--- src/rtl/boot_loader_if.sv ---
// Boot loader bus bundle: source (boot ROM/flash) read handshake and main-memory write port.
// The master side is the boot loader; the slave side is the ROM/memory subsystem.
interface boot_loader_if #(
    parameter int unsigned DATA_W = 32,
    parameter int unsigned ADDR_W = 32,
    parameter int unsigned SRC_AW = 11
);
    logic              src_req;
    logic [SRC_AW-1:0] src_idx;
    logic              src_valid;
    logic [DATA_W-1:0] src_data;
    logic              mem_wen;
    logic [ADDR_W-1:0] mem_waddr;
    logic [DATA_W-1:0] mem_wdata;
    logic              mem_wready;

    modport master (
        output src_req, src_idx, mem_wen, mem_waddr, mem_wdata,
        input  src_valid, src_data, mem_wready
    );

    modport slave (
        input  src_req, src_idx, mem_wen, mem_waddr, mem_wdata,
        output src_valid, src_data, mem_wready
    );
endinterface

--- src/rtl/boot_loader.sv ---
// Boot loader: holds the core in reset, copies IMG_WORDS words from boot ROM into memory at BOOT_BASE.
// Optional BOOT_CHECKSUM_EN: compare the sum of copied words against the word at source index IMG_WORDS.
module boot_loader #(
    parameter int unsigned       DATA_W    = 32,
    parameter int unsigned       ADDR_W    = 32,
    parameter logic [ADDR_W-1:0] BOOT_BASE = ADDR_W'(32'h8000_0000),
    parameter int unsigned       IMG_WORDS = 1024,
    parameter int unsigned       SRC_AW    = 11,
    parameter int unsigned       RST_HOLD  = 4
) (
    input  logic          clk,
    input  logic          global_rst,
    output logic          init_rst,
    output logic          boot_done,
    output logic          boot_err,
    boot_loader_if.master bus
);

    localparam logic [SRC_AW-1:0] LAST_IDX  = SRC_AW'(IMG_WORDS - 1);
    localparam logic [7:0]        HOLD_LAST = 8'(RST_HOLD - 1);

    typedef enum logic [2:0] {
        S_HOLD  = 3'd0,
        S_READ  = 3'd1,
        S_WAIT  = 3'd2,
        S_WRITE = 3'd3,
        S_DONE  = 3'd4,
        S_ERR   = 3'd5
`ifdef BOOT_CHECKSUM_EN
        ,
        S_CHECK = 3'd6
`endif
    } state_t;

    state_t            state;
    logic [7:0]        hold_cnt;
    logic [SRC_AW-1:0] idx;
    logic              src_req_q;
    logic              mem_wen_q;
    logic [ADDR_W-1:0] waddr_q;
    logic [DATA_W-1:0] wdata_q;
`ifdef BOOT_CHECKSUM_EN
    logic [DATA_W-1:0] sum;
    logic              err_q;
`endif

    // Sequencer: src_req is a one-cycle strobe raised on entry to READ (or CHECK)
    always_ff @(posedge clk) begin
        if (global_rst) begin
            state     <= S_HOLD;
            hold_cnt  <= 8'd0;
            idx       <= '0;
            src_req_q <= 1'b0;
            mem_wen_q <= 1'b0;
            init_rst  <= 1'b1;
            boot_done <= 1'b0;
`ifdef BOOT_CHECKSUM_EN
            sum       <= '0;
            err_q     <= 1'b0;
`endif
        end else begin
            src_req_q <= 1'b0;
            case (state)
                S_HOLD: begin
                    if (hold_cnt == HOLD_LAST) begin
                        state     <= S_READ;
                        idx       <= '0;
                        src_req_q <= 1'b1;
                    end else begin
                        hold_cnt <= hold_cnt + 8'd1;
                    end
                end
                S_READ: state <= S_WAIT;
                S_WAIT: begin
                    if (bus.src_valid) begin
                        wdata_q   <= bus.src_data;
                        waddr_q   <= BOOT_BASE + (ADDR_W'(idx) << 2);
                        mem_wen_q <= 1'b1;
                        state     <= S_WRITE;
                    end
                end
                S_WRITE: begin
                    if (bus.mem_wready) begin
                        mem_wen_q <= 1'b0;
`ifdef BOOT_CHECKSUM_EN
                        sum <= sum + wdata_q;
`endif
                        if (idx == LAST_IDX) begin
`ifdef BOOT_CHECKSUM_EN
                            state     <= S_CHECK;
                            idx       <= SRC_AW'(IMG_WORDS);
                            src_req_q <= 1'b1;
`else
                            state     <= S_DONE;
                            init_rst  <= 1'b0;
                            boot_done <= 1'b1;
`endif
                        end else begin
                            idx       <= idx + SRC_AW'(1);
                            state     <= S_READ;
                            src_req_q <= 1'b1;
                        end
                    end
                end
`ifdef BOOT_CHECKSUM_EN
                // First CHECK cycle carries the strobe; the response can only arrive afterwards
                S_CHECK: begin
                    if (!src_req_q && bus.src_valid) begin
                        if (bus.src_data == sum) begin
                            state     <= S_DONE;
                            init_rst  <= 1'b0;
                            boot_done <= 1'b1;
                        end else begin
                            state <= S_ERR;
                            err_q <= 1'b1;
                        end
                    end
                end
`endif
                S_DONE, S_ERR: state <= state;
                default: state <= S_HOLD;
            endcase
        end
    end

`ifdef BOOT_CHECKSUM_EN
    assign boot_err = err_q;
`else
    assign boot_err = 1'b0;
`endif

    assign bus.src_req   = src_req_q;
    assign bus.src_idx   = idx;
    assign bus.mem_wen   = mem_wen_q;
    assign bus.mem_waddr = waddr_q;
    assign bus.mem_wdata = wdata_q;

endmodule
--- src/flat_wrapper.sv ---
// flat-port wrapper written by rule: the top's interface ports become plain ports
module boot_loader_flat 
#(
    parameter int unsigned       DATA_W    = 32,
    parameter int unsigned       ADDR_W    = 32,
    parameter logic [ADDR_W-1:0] BOOT_BASE = ADDR_W'(32'h8000_0000),
    parameter int unsigned       IMG_WORDS = 1024,
    parameter int unsigned       SRC_AW    = 11,
    parameter int unsigned       RST_HOLD  = 4
)
  (clk, global_rst, init_rst, boot_done, boot_err, bus_src_req, bus_src_idx, bus_mem_wen, bus_mem_waddr, bus_mem_wdata, bus_src_valid, bus_src_data, bus_mem_wready);
  boot_loader_if #(.DATA_W(DATA_W), .ADDR_W(ADDR_W), .SRC_AW(SRC_AW)) bus_i ();
  input  logic clk;
  input  logic global_rst;
  output logic init_rst;
  output logic boot_done;
  output logic boot_err;
  output wire logic [$bits(bus_i.src_req)-1:0] bus_src_req;
  output wire logic [$bits(bus_i.src_idx)-1:0] bus_src_idx;
  output wire logic [$bits(bus_i.mem_wen)-1:0] bus_mem_wen;
  output wire logic [$bits(bus_i.mem_waddr)-1:0] bus_mem_waddr;
  output wire logic [$bits(bus_i.mem_wdata)-1:0] bus_mem_wdata;
  input wire logic [$bits(bus_i.src_valid)-1:0] bus_src_valid;
  input wire logic [$bits(bus_i.src_data)-1:0] bus_src_data;
  input wire logic [$bits(bus_i.mem_wready)-1:0] bus_mem_wready;
  assign bus_src_req = bus_i.src_req;
  assign bus_src_idx = bus_i.src_idx;
  assign bus_mem_wen = bus_i.mem_wen;
  assign bus_mem_waddr = bus_i.mem_waddr;
  assign bus_mem_wdata = bus_i.mem_wdata;
  assign bus_i.src_valid = bus_src_valid;
  assign bus_i.src_data = bus_src_data;
  assign bus_i.mem_wready = bus_mem_wready;
  boot_loader #(.DATA_W(DATA_W), .ADDR_W(ADDR_W), .BOOT_BASE(BOOT_BASE), .IMG_WORDS(IMG_WORDS), .SRC_AW(SRC_AW), .RST_HOLD(RST_HOLD)) u_core (.clk(clk), .global_rst(global_rst), .init_rst(init_rst), .boot_done(boot_done), .boot_err(boot_err), .bus(bus_i));
endmodule
--- config.mk ---
export PLATFORM = asap7
export DESIGN_NAME = boot_loader_flat
export DESIGN_NICKNAME = d
export VERILOG_FILES = /design/src/rtl/boot_loader_if.sv /design/src/rtl/boot_loader.sv /design/src/flat_wrapper.sv
export SDC_FILE = /design/constraint.sdc
export NUM_CORES = 1
export LEC_CHECK = 0
export BUFFER_PORTS_ARGS = -buffer_cell BUFx2_ASAP7_75t_R
export CAP_MARGIN = 20
export CORE_ASPECT_RATIO = 2
export CORE_MARGIN = 0.5
export CORE_UTILIZATION = 53
export CORNER = BC
export CTS_CLUSTER_DIAMETER = 50
export DETAILED_ROUTE_END_ITERATION = 10
export GPL_TIMING_DRIVEN = 1
export PLACE_DENSITY_LB_ADDON = 0.2
export SYNTH_ARGS = -nofsm -noshare
export SYNTH_HDL_FRONTEND = slang
export SYNTH_SLANG_ARGS = --single-unit
--- constraint.sdc ---
# times in ps, capacitances in fF
create_clock -name clk -period 220 [get_ports clk]
set_clock_uncertainty 20 [all_clocks]
set_input_delay 55 -clock clk [delete_from_list [all_inputs] [get_ports clk]]
set_output_delay 55 -clock clk [all_outputs]
set_load 5 [all_outputs]
==> results of run 1 <==
-- what timing repair did --
| item | 4_1_cts | 5_1_grt |
|---|---|---|
| setup buffers | 2 | 5 |
| gates resized for setup | 4 | 0 |
| endpoints found under the setup margin | 3 | 5 |
| hold buffers | 0 | 0 |
-- layout by cell type (no fill, tap or decap), types with 4 or more instances in the layout --
cell / count
OR5x1: 4
BUFx3: 30
OR4x1: 6
OR3x1: 7
OA211x2: 11
AND2x2: 39
INVx1: 63
NAND2x1: 22
OR3x2: 5
TIELOx1: 21
OAI21x1: 5
DFFHQNx1: 68
BUFx6f: 5
BUFx2: 92
NOR2x1: 14
BUFx4: 9
AO21x1: 35
OA21x2: 13
AND4x1: 8
AND5x1: 7
AND3x1: 9
-- power by group --
group / switching (W) / internal, W
Combinational: 0.000507 / 0.000355
Sequential: 0.0000552 / 0.000756
Clock: 0.000179 / 0.000267
Total: 0.000742 / 0.00138
-- cell families after synthesis --
kind of cell / count (synthesis)
compound gates: 75
other cells: 2
buf+inv: 114
simple gates: 132
xor+xnor: 2
flops: 69
-- flip-flops by register name, summed over array words and instances (netlist names) --
name,flops
u_core.boot_done,1
u_core.hold_cnt,8
u_core.bus.mem_wen,1
u_core.state,3
u_core.bus.mem_wdata,32
u_core.bus.src_idx,11
u_core.bus.mem_waddr,11
u_core.bus.src_req,1
u_core.init_rst,1
-- layout make-up --
class,instances,area [µm²]
clock buffer,14,2.17
clock inverter,2,0.190
fill,505,28.2
inverter,65,2.90
multi-input combinational,209,21.1
sequential,69,20.1
tap,98,2.86
tie,22,0.962
timing repair buffer,127,10.1
-- routing by layer --
layer,GRT usage,wire (µm),vias up
M1,-,-,1461
M2,0.189,297,1779
M3,0.225,480,188
M4,0.0290,63,80
M5,0.0574,66,0
M6,0,0,0
M7,0,0,-
-- final timing paths --
check / endpoint / slack [ps] / depth (start not counted)
setup reg to reg: u_core.bus.src_idx[2] / 13 / 5
hold reg to reg: u_core.boot_done / 17 / 1
hold / removal: u_core.bus.mem_wdata[22] / 11 / 3
setup / recovery: bus_src_idx[1] / 6 / 3
-- per-stage QoR --
step	instance area (µm²)	cells	power [W]	setup slack [ps]
after global routing	60.3	606	0.00217	0.0885
after global placement	57.3	583	0.00169	11.2
after floorplan	49.1	414	0.00148	9.38
after detailed placement	57.3	583	0.00169	9.58
final	60.3	606	0.00212	6.03
after CTS	59.9	601	0.00213	0.908
-- worst max-delay path: cells and delay by family (launching register included) --
| family | cells | cell delay (ps) |
|---|---|---|
| buffers and inverters | 3 | 47 |
| DFF | 1 | 45 |
==> metrics, run 1 <==
Critical Path Start Type register; Worst Setup End Kind primary output; Simple-Gate Fraction of Synth Area 0.267; largest area contributor in the netlist DFFHQNx1; Slew Viols, Final 0; pin slew with the least headroom to its limit 74.5 ps; Die W 7.75 µm; Syn Area/Cell 0.122 µm²; Num CTS Buffers 9; Post-synth top flop DFFHQNx1; Starting DRT DRC Count 90; adder-cell area share of the yosys netlist 0; share of the synthesized area in the top cell type 0.417; register area share after synthesis 0.417; DRC viols 0; Netlist Area Pre-Place 48.2 µm²; Avg WL per Cell 1.50 µm; Starting Density 0.545; worst skew pair latency 46 ps; Setup Crit Path Kind register to primary output; WP data required 145 ps; status completed; final hold violation count 0; number of max-cap violations 0; compound-cell area share of the yosys netlist 0.163; dominant cell by count in the synthesized netlist DFFHQNx1; slowest CP cell DFFHQNx1; vias post-DR 3508; Ant. Diodes 0; post-synthesis xor/xnor area fraction 0.00665; Hold Crit Class input pin to register; first-pass GRT wire length 1.45 mm; largest family of logic cells by synthesized area simple AND/OR/NAND/NOR gates; count of cell types in the netlist 39; share of layout cells above drive strength 1 0.445; Final HPWL DP 700 µm; Syn-to-layout area delta 25.1%; # rows 49; reg2reg start u_core.bus.src_idx[0]; ANT nets after route 0; FF+latch count, synth 69; clock transition at the registers of the reported paths 18 ps; gr ovfl total 0; H-tree Lvls 3; vias per cell 5.79; async set-reset flop share out of synthesis 0; die area 112 µm²; hold path startpoint bus_src_data[22]; IO Count 116; Final Util 0.681; Port Buffers 93; RSZ-0062 raised after global routing false; Gate Count Post-Synth 394; crit path DAT 139 ps; Sink Count 69; TNS Setup 0 ps; CTS Buffer Depth 2; GRT Total Usage 0.103; final worst path period share 0.973; slowest cell delay on critical path 45 ps; largest net degree at the start of global routing 33; Fmax 4670 MHz; fin nets 539; critical path fanouts, max 3; final hold slack 11.2 ps; Slew headroom 0.767; Syn. warnings 1; GPL Wtd Cong 0.526; Leak Pwr 38.9 nW; WL final 907 µm; Finish-stage setup viols 0; TritonRoute pass-1 iters 4; crit path time final 214 ps; CTS tree done; top cells by area, synth DFFHQNx1, AND2x2, AO21x1; core area 88.6 µm²; maximum VDD drop 0.00795 V; crit-path cells BUFx3, INVx1, BUFx2; vias in the first global route 3378; CTS root buffer BUFx4; P per Cell Area 35100 nW/µm²; die height 14.5 µm; Worst Setup SP u_core.bus.src_idx[1]; top post-synthesis cells by count DFFHQNx1, INVx1, AND2x2
No activity file was read; power rests on OpenSTA's default activity.
==> run 2, diff against run 1 <==
- clock period: 220 -> 200 ps (I/O delays scaled with it)
==> run 2 against run 1 <==
Against the previous run:
- sequential share of layout area decreased by 2.2 points
- die area unchanged
- final area grew 7.2%
- the run now ends with negative setup slack unresolved
- total power is 12% higher
- highest routed layer unchanged
- cell count is 6.1% higher
- count of clock-buffer cells in the layout unchanged
- utilization rose by 4.9 points
- sequential power increased by 9.1%
- non-clock buffer count up 37
- worst setup slack lost 15 ps
- global-route usage rose by 0.93 points
- first-iteration DRC count down 59%
==> metrics, run 2 (synthesis gave the netlist of run 1 again) <==
fin nets 576 (was 539); Die W 7.75 µm (unchanged); Leak Pwr 46.0 nW (was 38.9 nW); Slew Viols, Final 0 (unchanged); final worst path period share 1.04; final hold slack 5.25 ps (was 11.2 ps); Starting Density 0.545 (unchanged); die height 14.5 µm (unchanged); core area 88.6 µm² (unchanged); gr ovfl total 0 (unchanged); Avg WL per Cell 1.55 µm (was 1.50 µm); Num CTS Buffers 9 (unchanged); Port Buffers 93 (unchanged); vias in the first global route 3744 (was 3378); slowest CP cell DFFHQNx2 (was DFFHQNx1); cts hold-fix bufs 0 (unchanged); Setup Crit Path Kind register to register (was register to primary output); M4 usage 0.0324 (was 0.0290); IO Count 116 (unchanged); GR Layer Usage M3 0.260 (was 0.225); clock transition at the registers of the reported paths 19 ps (was 18 ps); worst skew pair latency 47 ps (was 46 ps); share of layout cells above drive strength 1 0.499 (was 0.445); pin slew with the least headroom to its limit 60.8 ps (was 74.5 ps); ANT nets after route 0 (unchanged); GR peak layer M3 (unchanged); WP buf/inv 2 (was 3); TNS Setup -11.5 ps (was 0 ps); CTS Buffer Depth 2 (unchanged); Ant. Diodes 0 (unchanged); most frequent cells in the layout BUFx2, DFFHQNx1, BUFx3 (was BUFx2, DFFHQNx1, INVx1); Finish-stage setup viols 6 (was 0); GRT Total Usage 0.112 (was 0.103); status complete, but fails checks (was completed); M2 Wirelength 311 µm (was 297 µm); DRC viols 0 (unchanged); CTS root buffer BUFx4 (unchanged); Worst Setup End Kind register (was primary output); H-tree Lvls 3 (unchanged); RSZ-0062 raised after global routing true (was false); crit path DAT 222 ps (was 139 ps); vias post-DR 3758 (was 3508); largest net degree at the start of global routing 28 (was 33); M3 Wirelength 556 µm (was 480 µm); final hold violation count 0 (unchanged); WP data required 214 ps (was 145 ps); delay-heaviest family, CP simple AND/OR/NAND/NOR gates (was buffers and inverters); CTS tree done (unchanged); Syn-to-layout area delta 34.0% (was 25.1%); Hold Crit Class input pin to register (unchanged); max FFs per register 32 (unchanged); die area 112 µm² (unchanged); slowest cell delay on critical path 48 ps (was 45 ps); Slew headroom 0.810 (was 0.767); Critical Path Start Type register (unchanged); Starting DRT DRC Count 37 (was 90); Sink Count 69 (unchanged); most common cell after layout, fill and taps aside BUFx2 (unchanged); setup ws final -8.75 ps (was 6.03 ps); Final HPWL DP 750 µm (was 700 µm); WL final 998 µm (was 907 µm); P per Cell Area 36600 nW/µm² (was 35100 nW/µm²); violated checks negative setup slack; maximum VDD drop 0.00882 V (was 0.00795 V); crit path time final 209 ps; vias per cell 5.84 (was 5.79); grt M2 use 0.197 (was 0.189); number of max-cap violations 0 (unchanged); # rows 49 (unchanged); Fmax 4790 MHz; critical path fanouts, max 4 (was 3); first-pass GRT wire length 1.58 mm (was 1.45 mm); TritonRoute pass-1 iters 2 (was 4); GPL Wtd Cong 0.536 (was 0.526); M4 WL 68 µm (was 63 µm); crit-path cells BUFx6f, OR3x1, BUFx3, OR3x2, OA33x2, AOI221x1 (was BUFx3, INVx1, BUFx2)
==> run 2: changes by cell type in the layout (fill, tap and decap cells not counted) <==
| cell | delta |
|---|---|
| INVx1 | -7 |
| OR5x2 | +1 |
| INVx4 | +2 |
| BUFx4f | +3 |
| BUFx24 | +1 |
| BUFx2 | -8 |
| BUFx12 | -3 |
| INVx3 | +1 |
| BUFx3 | +31 |
| INVx2 | +4 |
| OR5x1 | -1 |
| DFFHQNx1 | -1 |
| BUFx6f | +13 |
| DFFHQNx2 | +1 |
==> run 2: layout make-up <==
class / instances / area (µm²)
fillers: 499 / 23.9
tie cells: 22 / 0.962
clock inverters: 2 / 0.190
clock buffers: 14 / 2.14
multi-input cells: 209 / 21.1
repair buffers: 164 / 14.2
well taps: 98 / 2.86
flip-flops and latches: 69 / 20.1
inverters: 65 / 3.08
==> run 2: layer usage <==
metal,vias to the layer above,share of wire
M5,0,0.062
M6,0,0
M7,-,0
M2,1950,0.31
M3,191,0.56
M4,82,0.068
M1,1535,-
==> run 2: power by group <==
| part | switching [W] | total (W) | internal (W) |
|---|---|---|---|
| sequential | 0.0000535 | 0.000885 | 0.000831 |
| combinational | 0.000578 | 0.000997 | 0.000418 |
| clock | 0.000202 | 0.000485 | 0.000283 |
==> run 2: worst reg2reg max path, stage by stage (launching register included) <==
cell and delay (ps):
DFFHQNx2 48, BUFx6f 17, OR3x1 24, BUFx3 18
OR3x2 26, OA33x2 30, AOI221x1 12
==> run 2: final timing paths <==
kind,from,endpoint,slack [ps],depth (start not counted)
hold reg to reg,u_core.boot_done,u_core.boot_done,18,1
hold / removal,bus_src_data[16],u_core.bus.mem_wdata[16],5,3
setup / recovery,u_core.bus.src_idx[2],u_core.bus.src_idx[9],-9,6
setup reg to reg,u_core.bus.src_idx[2],u_core.bus.src_idx[9],-9,6
==> run 2: timing repair <==
item | 4_1_cts | 5_1_grt
gates resized for setup | 10 | 31
pin swaps | 0 | 9
setup endpoints to repair | 10 | 15
gates cloned | 0 | 1
setup buffers | 17 | 6
==> run 2: metrics by stage <==
stage	instance area, µm²	utilization	std cells	setup WS [ps]	power [W]
CTS	63.4	0.715	636	-6.88	0.00237
floorplan	49.1	-	414	-3.02	0.00162
global route	64.7	0.730	643	-10.1	0.00243
finish	64.7	0.730	643	-8.75	0.00237
detailed placement	59.3	0.670	603	-0.495	0.00190
global placement	59.3	0.670	603	1.24	0.00189
